`src/rtl/ram_pkg.sv`:
```
// Shared sizing and word type for the scratch RAM and neighbouring datapath blocks.
package ram_pkg;

    localparam int DATA_W = 8;
    localparam int ADDR_W = 4;
    localparam int DEPTH  = 1 << ADDR_W;

    typedef logic [DATA_W-1:0] word_t;
    typedef logic [ADDR_W-1:0] addr_t;

endpackage : ram_pkg

```
`src/rtl/ram_design.sv`:
```
// Single-port 16 x 8 flip-flop register-file RAM.
// Writes are stored at the sampling edge, and reads come back registered one cycle later.
// Writes never update r_data, because there is no write-through.
module ram_design
    import ram_pkg::*;
#(
    parameter int DATA_W = ram_pkg::DATA_W,
    parameter int ADDR_W = ram_pkg::ADDR_W,
    parameter int DEPTH  = 1 << ADDR_W
) (
    input  logic              clk,
    input  logic              rst_n,
    input  logic              cs,
    input  logic              wen,
    input  logic [ADDR_W-1:0] addr,
    input  logic [DATA_W-1:0] w_data,
    output logic [DATA_W-1:0] r_data
);

    logic [DATA_W-1:0] mem_q [DEPTH];
    logic [DATA_W-1:0] mem_d [DEPTH];
    logic [DEPTH-1:0]  wordWrEn;
    logic              readReq;
    logic [DATA_W-1:0] rData_q;
    logic [DATA_W-1:0] rData_d;

    assign readReq = cs && !wen;

    // Write decode: one-hot enable selecting the single word a qualified write targets.
    always_comb begin
        wordWrEn = '0;
        if (cs && wen) begin
            wordWrEn[addr] = 1'b1;
        end
    end

    // Next-state of the array: only the decoded word takes w_data, and every other word holds.
    always_comb begin
        for (int i = 0; i < DEPTH; i++) begin
            mem_d[i] = mem_q[i];
            if (wordWrEn[i]) begin
                mem_d[i] = w_data;
            end
        end
    end

    // Storage array: reset clears every word at once, without waiting for a clock edge.
    always_ff @(posedge clk or negedge rst_n) begin
        if (!rst_n) begin
            for (int i = 0; i < DEPTH; i++) begin
                mem_q[i] <= '0;
            end
        end else begin
            for (int i = 0; i < DEPTH; i++) begin
                mem_q[i] <= mem_d[i];
            end
        end
    end

    // Read mux: capture the addressed word on a read, otherwise hold the last value read.
    always_comb begin
        rData_d = rData_q;
        if (readReq) begin
            rData_d = mem_q[addr];
        end
    end

    // Registered read data, cleared asynchronously with the array.
    always_ff @(posedge clk or negedge rst_n) begin
        if (!rst_n) begin
            rData_q <= '0;
        end else begin
            rData_q <= rData_d;
        end
    end

    assign r_data = rData_q;

endmodule : ram_design

```
`config.mk`:
```
export PLATFORM = ihp-sg13g2
export DESIGN_NAME = ram_design
export DESIGN_NICKNAME = d
export VERILOG_FILES = /design/src/rtl/ram_pkg.sv /design/src/rtl/ram_design.sv
export SDC_FILE = /design/constraint.sdc
export NUM_CORES = 1
export LEC_CHECK = 0
export ABC_AREA = 1
export BUFFER_PORTS_ARGS = -buffer_cell sg13g2_buf_2
export CAP_MARGIN = 20
export CORE_MARGIN = 18
export CORE_UTILIZATION = 50
export CTS_BUF_LIST = sg13g2_buf_8 sg13g2_buf_16
export DETAILED_ROUTE_END_ITERATION = 8
export PLACE_DENSITY = 0.73
export SETUP_SLACK_MARGIN = 0.3
export SLEW_MARGIN = 25
export SYNTH_ARGS = -nofsm -noshare
export SYNTH_HDL_FRONTEND = slang
export SYNTH_SLANG_ARGS = --single-unit
export TNS_END_PERCENT = 100
```
`constraint.sdc`:
```
create_clock -name clk -period 2.5 [get_ports clk]
set_input_delay 0.25 -clock clk [delete_from_list [all_inputs] [get_ports clk]]
set_output_delay 0.25 -clock clk [all_outputs]
set_load 0.01 [all_outputs]
```
==> qor.txt, run 1 <==
Status - finished with violations
Failing checks - fanout limit
Final worst setup slack - 1.12 ns
Register area share after synthesis - 55.2%
Multi-input gate area - 4750 um2
GP Congestion - 0.474
All-Layer GR Usage - 9.39%
Sequential cell area - 6660 um2
Synthesized Nets - 803
GR Overflow Total - 0
Max Cap Violations - 0
FILL cells - 1,251
Die width - 191 um
Die ar. - 36,600 um2
Clock transition at path regs - 0.02 ns
Post-DP Area - 12,400 um2
Clock sinks - 136
Pre-CTS setup slack - 0.789 ns
Slew headroom - 77.0%
Synth Register Bits - 136
Max VDD drop - 7.10 mV
Metal2 global-route usage - 22.6%
Area Growth Syn to Fin - 15.9%
Critical path startpoint category - primary input
Core footprint - 23,400 um2
Remaining antenna violation count - 0
Worst-Margin Slew - 0.576 ns
H-tree Lvls - 5
Tapcell count - 0
Syn avg cell area - 15.3 um2
Setup TNS - 0 ns
RSZ-0062 raised after global routing - false
CP max stage delay - 0.29 ns
Leakage Power - 676 nW
Postcts setup bufs - 0
Max clock buf depth - 3
Yosys top cell area share - 55.2%
Die Ht - 191 um
Warnings from Yosys - 1
Crit path DAT - 1.61 ns
Max-fanout violation count - 1
CP Max Fanout - 8
DR vias/cell - 6.39
Max Transition Viols Final - 0
Largest net degree at the start of global routing - 17
Global routing's busiest layer - Metal2
DRT iter0 DRCs - 377
Mapped Area - 12,100 um2
Buf+Inv Stages, Crit Path - 6
Most frequent cell after synthesis - nand2_1
Clock Tree Root - buf_8
Worst setup path category - primary input to flop
Metal3 Use GR - 15.7%
Initial Util - 51.5%
Cells after Synth - 787
Period utilization - 55.1%
Final Net Count - 932
Layout cell share with drive strength beyond 1 - 10.6%
Final WL - 25.0 mm
Post-CTS sizing - 0
Final Hold Violating Endpoints - 0
Post-layout util - 59.7%
Critical path endpoint category - flop
Initial antenna violation count - 0
Slowest-stage cell, CP - nor3_2
Hold_buf cts - 0
IO Pins - 24
Final instance area - 14,000 um2
# port buffers - 23
Vias in the first global route - 5,924
Synth top cells by count - nand2_1, dfrbpq_1, o21ai_1, nor2_1, nand3_1
CP delay by family, top - buffers and inverters
PD cells - 491 nW/um2
Ys flop type - dfrbpq_1
Num CTS Buffers - 49
Worst min path class - primary input to flop
Antenna cells - 0
Most frequent CP cell - buf_1
Clock Latency Late Sink - 0.37 ns
Vias - 5,892
Grt Metal4 use - 0.0975%
CP Cell Sequence - buf_2, inv_4, buf_1, buf_1, nor3_2, nand2_2, buf_1, buf_1, o21ai_1
Cell row count - 40
# DRC - 0
Worst Skew - 0.00617 ns
Distinct cells, synth - 18
TritonCTS clock tree - done
First-pass GRT wire length - 39.7 mm
Wirelength per Cell - 27.2 um
Achievable frequency - 726 MHz
Setup violators final - 0
Post-detail-place hpwl - 18.3 mm
Cell taking the most area after synthesis - dfrbpq_1
DR pass1 iterations - 4
Final min period - 1.38 ns
CP required - 2.73 ns
Synth area leaders - dfrbpq_1, nand2_1, o21ai_1, nand3_1, nor2_1
==> flip-flops by register name, indices dropped and copies added (netlist names) <==
name / count
mem_q: 128
r_data: 8
==> layer usage <==
layer   vias up  wire [um]
Metal1     2926          -
Metal2     2797      12300
Metal3      169      11600
Metal4        0       1140
Metal5        -          0
==> through the flow <==
stage / hold WS, ns / instances / total power, mW
after floorplan: 0.268 / 787 / 3.94
after global placement: 0.278 / 865 / 4.13
after detailed placement: 0.281 / 865 / 4.16
after CTS: 0.117 / 922 / 6.87
after global routing: 0.131 / 922 / 7.09
final: 0.142 / 922 / 6.87
==> cell type report <==
class,count,area share (%)
clock buffer,49,10.7
clock inverter,8,0.311
inverter,16,0.674
multi-input combinational,589,33.9
sequential,136,47.6
timing repair buffer,124,6.73
==> power breakdown <==
group | switching [mW] | internal, mW
registers | 0.154 | 3.48
clock network | 0.813 | 1.90
logic | 0.324 | 0.199
total | 1.29 | 5.58
==> worst paths after layout <==
check,startpoint,cells past startpoint,endpoint,slack (ns)
setup / recovery,addr[0],9,mem_q[114],1.12
hold / removal,w_data[7],3,mem_q[111],0.14
setup reg to reg,mem_q[43],8,r_data[3],1.68
hold reg to reg,mem_q[38],2,mem_q[38],0.29
max in group asynchronous,rst_n,4,mem_q[114],1.51
min in group asynchronous,rst_n,1,mem_q[92],0.15
==> logic make-up (layout without fill, tap and decap cells) <==
family	count (synthesis)	after routing	synth area share, %
buffers and inverters	62	197	5.53
AND/OR/NAND/NOR	461	461	29.7
flip-flops	136	136	55.2
AO/OA/AOI/OAI	128	128	9.62
==> placed cells by master (no fill, tap or decap) <==
master / count
nand2_1: 288
dfrbpq_1: 136
o21ai_1: 128
buf_1: 101
nor2_1: 75
nand3_1: 65
buf_8: 33
buf_2: 23
inv_1: 22
nand2_2: 18
buf_16: 16
nor2b_1: 9
nor3_2: 3
nor2_2: 2
inv_2: 1
inv_4: 1
nor2b_2: 1
==> worst min-delay path: cells and delay by family <==
| family | cells | cell delay, ns |
|---|---|---|
| buffers and inverters | 2 | 0.15 |
| AO/OA/AOI/OAI | 1 | 0.08 |
No activity file was read; power rests on OpenSTA's default activity.
==> inputs of run 2 (changes only) <==
--- a/config.mk
+++ b/config.mk
@@ -12,7 +12,7 @@
 export CORE_UTILIZATION = 50
 export CTS_BUF_LIST = sg13g2_buf_8 sg13g2_buf_16
 export DETAILED_ROUTE_END_ITERATION = 8
-export PLACE_DENSITY = 0.73
+export PLACE_DENSITY = 0.76
 export SETUP_SLACK_MARGIN = 0.3
 export SLEW_MARGIN = 25
 export SYNTH_ARGS = -nofsm -noshare
==> constraint.sdc (replaced) <==
create_clock -name clk -period 1.12 [get_ports clk]
set_input_delay 0.112 -clock clk [delete_from_list [all_inputs] [get_ports clk]]
set_output_delay 0.112 -clock clk [all_outputs]
set_load 0.01 [all_outputs]
==> run 2 against run 1 <==
  * The run still ends with fanout limit unresolved
  * Critical path depth shrank 1
  * Clock skew grew 0.0073 ns
  * Count of clock-buffer cells in the layout is the same
  * Clock power grew 120%
  * Register-to-register slack lost 1.4 ns
  * Wire length grew 1.1%
  * Setup slack lost 0.81 ns
  * Total power grew 130%
  * First-iteration DRC count grew 9.0%
  * Core utilization grew 4.7 points
  * Final cell count grew 4.6%
  * Critical endpoint is now r_data[7]
  * Largest power group unchanged
==> qor.txt, run 2 (synthesis gave the netlist of run 1 again) <==
Post-layout util - 64.4%
First-pass GRT wire length - 39.1 mm
Most common cell after layout, fill and taps aside - nand2_1
# DRC - 0
Wirelength per Cell - 26.2 um
Initial antenna violation count - 0
R2R cell count - 8
Slew headroom - 90.7%
Tapcell count - 0
Critical path endpoint category - flop
Antenna cells - 0
Remaining antenna violation count - 0
CP Max Fanout - 2
Clock transition at path regs - 0.03 ns
Clock Tree Root - buf_8
Pwr Total - 15.5 mW
Max Cap Violations - 0
Core footprint - 23,400 um2
CP max stage delay - 0.18 ns
Slowest-stage cell, CP - dfrbpq_1
FILL cells - 1,143
All-Layer GR Usage - 9.23%
# port buffers - 23
RSZ-0062 raised after global routing - false
Clock Latency Late Sink - 0.37 ns
Biggest register - mem_q
Stages on worst setup path - 8
Reg2reg setup slack - 0.32 ns
Failing checks - fanout limit
Worst setup path end - r_data[7]
Crit path DAT - 1.05 ns
Area Growth Syn to Fin - 25.1%
Worst-Margin Slew - 0.232 ns
H-tree Lvls - 5
Hold path cells - 3
Max Transition Viols Final - 0
Vias - 5,888
Reg-to-Reg Start - mem_q[119]
Post-detail-place hpwl - 17.9 mm
DRT iter0 DRCs - 411
CP Cell Sequence - nand2_1, nand2_1, nor2_1, nor2_1, nor2_2, nand2_1, nand2_1, nand2_1
Vias in the first global route - 5,928
Most frequent CP cell - nand2_1
Clock sinks - 136
DR vias/cell - 6.11
Leakage Power - 641 nW
GR Overflow Total - 0
Num CTS Buffers - 49
Final Net Count - 974
Initial Util - 51.5%
R2R Path End - r_data[7]
Crit path launch - mem_q[119]
Achievable frequency - 1250 MHz
TritonCTS clock tree - done
Worst min path class - primary input to flop
Cell row count - 40
Die width - 191 um
Final Hold Violating Endpoints - 0
Worst Skew - 0.0135 ns
Max VDD drop - 18.2 mV
IO Pins - 24
GP Congestion - 0.456
CP delay by family, top - simple AND/OR/NAND/NOR gates
Max-fanout violation count - 1
Layout cell share with drive strength beyond 1 - 21.9%
Status - finished with violations
Post-DP Area - 13,200 um2
Largest register FFs - 128
Final instance area - 15,100 um2
Die ar. - 36,600 um2
Die Ht - 191 um
Buf+Inv Stages, Crit Path - 0
CP required - 1.36 ns
Max clock buf depth - 3
Critical path startpoint category - flop
PD cells - 1030 nW/um2
Most frequent cells in the layout - nand2_1, dfrbpq_1, o21ai_1, buf_1, nand3_1
Largest net degree at the start of global routing - 17
Final WL - 25.3 mm
Period utilization - 71.7%
Setup violators final - 0
Worst setup path category - flop to flop
Final min period - 0.803 ns
DR pass1 iterations - 4
[run 2: where the power goes]
group	switching [mW]	total (mW)	internal (mW)
Combinational	0.775	1.35	0.571
Clock	1.80	6.05	4.25
Sequential	0.328	8.10	7.77
[run 2: per-stage QoR]
step / hold WS, ns / cells / TNS (ns) / worst slack (ns)
2_1_floorplan: 0.209 / 787 / 0 / 0.190
3_3_place_gp: 0.277 / 896 / -0.0503 / -0.0439
3_5_place_dp: 0.281 / 898 / -1.77 / -0.208
4_1_cts: 0.0216 / 960 / 0 / 0.304
5_1_grt: 0.0267 / 964 / 0 / 0.270
6_report: 0.0497 / 964 / 0 / 0.317
[run 2: timing repair]
item	in CTS	in global routing
hold buffers	3	0
pin swaps	1	19
hold endpoints to repair	3	0
gates resized for setup	5	58
endpoints found under the setup margin	8	40
setup buffers	2	4
[run 2: layout make-up]
class	instances	area [um2]	share of cell area, %
Clock inverter	8	43.5	0.288
Multi-Input combinational cell	589	4900	32.4
Clock buffer	49	1500	9.96
Inverter	16	102	0.673
Sequential cell	136	6680	44.2
Timing Repair Buffer	166	1880	12.5
[run 2: per-layer routing]
metal / track usage [%] / up-vias / part of all wire, % / routed length, um
Metal5: 0 / - / 0.14 / 36
Metal4: 0.195 / 5 / 3.4 / 868
Metal3: 15.1 / 145 / 44 / 11300
Metal2: 22.4 / 2727 / 52 / 13100
Metal1: - / 3011 / - / -
[run 2: worst reg2reg max path, delay by kind of cell (launching register included)]
kind | cells | stage delay [ns]
AND/OR/NAND/NOR | 8 | 0.49
flip-flops | 1 | 0.18
[run 2: how the worst min path moves through the flow]
| stage | endpoint | slack, ns | startpoint |
|---|---|---|---|
| final | mem_q[98] | 0.05 | w_data[2] |
| after global routing | mem_q[98] | 0.03 | w_data[2] |
| after CTS | mem_q[98] | 0.02 | w_data[2] |
| after floorplan | mem_q[0] | 0.21 | rst_n |
| after global placement | mem_q[94] | 0.28 | mem_q[94] |
| after detailed placement | mem_q[33] | 0.28 | mem_q[33] |
==> inputs of run 3 (changes only) <==
--- a/config.mk
+++ b/config.mk
@@ -12,7 +12,7 @@
 export CORE_UTILIZATION = 50
 export CTS_BUF_LIST = sg13g2_buf_8 sg13g2_buf_16
 export DETAILED_ROUTE_END_ITERATION = 8
-export PLACE_DENSITY = 0.76
+export PLACE_DENSITY = 0.73
 export SETUP_SLACK_MARGIN = 0.3
 export SLEW_MARGIN = 25
 export SYNTH_ARGS = -nofsm -noshare
==> constraint.sdc (replaced) <==
create_clock -name clk -period 0.8 [get_ports clk]
set_input_delay 0.08 -clock clk [delete_from_list [all_inputs] [get_ports clk]]
set_output_delay 0.08 -clock clk [all_outputs]
set_load 0.01 [all_outputs]
==> run 3 against run 2 <==
  * Sequential share of layout area decreased by 4.0 points
  * Die area unchanged
  * Non-clock buffer count increased by 64
  * Wire length increased by 20%
  * Critical path type unchanged
  * Largest power group unchanged
  * Count of clock-buffer cells in the layout unchanged
  * Final area increased by 11%
  * Critical endpoint is now r_data[6]
  * Combinational power increased by 79%
  * Clock skew decreased by 0.0025 ns
  * Sequential cell count unchanged
  * The run ends with fanout limit, setup timing unresolved
  * Via count increased by 12%
  * Fmax decreased by 2.9%
  * Setup slack got worse by 0.34 ns
==> qor.txt, run 3 (synthesis gave the netlist of run 1 again) <==
Status - finished with violations
Failing checks - fanout limit, setup timing
TritonCTS clock tree - done
GP Congestion - 0.445
Max Cap Violations - 0
Final min period - 0.826 ns
Layout cell share with drive strength beyond 1 - 38.4%
IO Pins - 24
Period utilization - 103%
H-tree Lvls - 5
Max clock buf depth - 3
Final worst setup slack - -0.0263 ns
FILL cells - 966
Largest net degree at the start of global routing - 17
Biggest register - mem_q
# DRC - 0
DR vias/cell - 6.44
RSZ-0062 raised after global routing - true
Achievable frequency - 1210 MHz
Initial antenna violation count - 0
Reg2reg setup slack - -0.03 ns
CP Max Fanout - 2
Final Net Count - 1,038
Max VDD drop - 24.7 mV
Wirelength per Cell - 29.5 um
Area Growth Syn to Fin - 38.9%
Worst setup path category - flop to flop
Pwr Total - 22.5 mW
Leakage Power - 590 nW
Clock sinks - 136
R2R Path End - r_data[6]
GR Overflow Total - 0
First-pass GRT wire length - 42.1 mm
Die width - 191 um
Initial Util - 51.5%
Final WL - 30.3 mm
DR WL Metal4 - 2.48 mm
Slew headroom - 92.1%
Post-detail-place hpwl - 18.6 mm
CP required - 1.06 ns
Most frequent cells in the layout - nand2_1, o21ai_1, nand2_2, dfrbpq_1, buf_8
Max-fanout violation count - 1
Slowest-stage cell, CP - dfrbpq_1
Remaining antenna violation count - 0
Largest register FFs - 128
Vias in the first global route - 6,375
Die ar. - 36,600 um2
Setup violators final - 2
Most common cell after layout, fill and taps aside - nand2_1
Most frequent CP cell - nand2_1
DR pass1 iterations - 5
Critical path startpoint category - flop
Worst-Margin Slew - 0.198 ns
Crit path DAT - 1.08 ns
Worst min path class - primary input to asynchronous set/reset pin
Worst Skew - 0.0110 ns
DRT Metal2 WL - 15.3 mm
# port buffers - 23
Antenna cells - 0
Vias - 6,622
Clock transition at path regs - 0.02 ns
Final instance area - 16,800 um2
Metal3 routed WL - 12.4 mm
DRT iter0 DRCs - 656
Critical path endpoint category - flop
CP Cell Sequence - nand2_1, nand2_1, nor2_2, nor2_1, nor2_1, nand2_2, nand2_1, nand2_1
Num CTS Buffers - 49
All-Layer GR Usage - 10.0%
Post-layout util - 71.5%
R2R cell count - 8
Tapcell count - 0
PD cells - 1340 nW/um2
Cell row count - 40
Max Transition Viols Final - 0
Final Hold Violating Endpoints - 0
Post-DP Area - 13,400 um2
Reg-to-Reg Start - mem_q[110]
Die Ht - 191 um
Core footprint - 23,400 um2
CP max stage delay - 0.20 ns
Clock Tree Root - buf_8
Clock Latency Late Sink - 0.38 ns
==> run 3: cell count changes in the layout (fill, tap and decap cells not counted), moves of 6 or more <==
cell / change
buf_1: +6
buf_4: -10
dfrbpq_2: +34
nor2_2: +27
nor2_1: -27
dfrbpq_1: -34
buf_8: +45
buf_2: +16
nand2_2: +68
nand2_1: -68
dlygate4sd3_1: +6
==> run 3: area by class of cell <==
cell class | instances | area (um2) | area share, %
clock buffer | 49 | 1500 | 8.97
multi-input combinational | 589 | 5250 | 31.3
clock inverter | 8 | 43.5 | 0.260
inverter | 16 | 105 | 0.627
sequential | 136 | 6740 | 40.2
timing repair buffer | 230 | 3130 | 18.7
==> run 3: worst max path at each step <==
stage	startpoint	end	slack, ns	cells after the start
after floorplan	addr[1]	mem_q[119]	-0.1	7
after global placement	addr[0]	r_data[6]	-0.30	12
after detailed placement	addr[0]	r_data[0]	-0.32	12
after CTS	mem_q[19]	r_data[3]	0.03	8
after global routing	mem_q[99]	r_data[3]	-0.05	8
final	mem_q[110]	r_data[6]	-0.03	8
==> run 3: stage by stage <==
stage / setup WS [ns] / hold WS (ns) / TNS, ns / std cells
after CTS: 0.0303 / 0.0516 / 0 / 1018
after global routing: -0.0464 / 0.0801 / -0.278 / 1028
after global placement: -0.303 / 0.277 / -28.61 / 922
final: -0.0263 / 0.0772 / -0.0480 / 1028
after floorplan: -0.0985 / 0.177 / -7.89 / 787
after detailed placement: -0.321 / 0.280 / -30.51 / 922
==> run 3: repair_timing <==
item,4_1_cts,5_1_grt
hold buffers,9,0
resized for setup,111,148
pin swaps,71,58
endpoints found under the setup margin,144,144
setup buffers,30,10
endpoints found under the hold margin,14,0
==> run 3: critical path: cells and delay by family (launching register included) <==
| family | cells | cell delay, ns |
|---|---|---|
| DFF | 1 | 0.20 |
| and+or+nand+nor | 8 | 0.51 |
==> run 3: metal layers <==
| metal | global-route usage [%] | share of wire (%) |
|---|---|---|
| Metal5 | 0 | 0.25 |
| Metal4 | 0.353 | 8.2 |
| Metal3 | 15.8 | 41 |
| Metal2 | 24.9 | 51 |
==> run 3: power by group <==
group	internal, mW	switching [mW]
combinational	1.09	1.32
sequential	11.0	0.526
clock	5.95	2.62
total	18.0	4.47
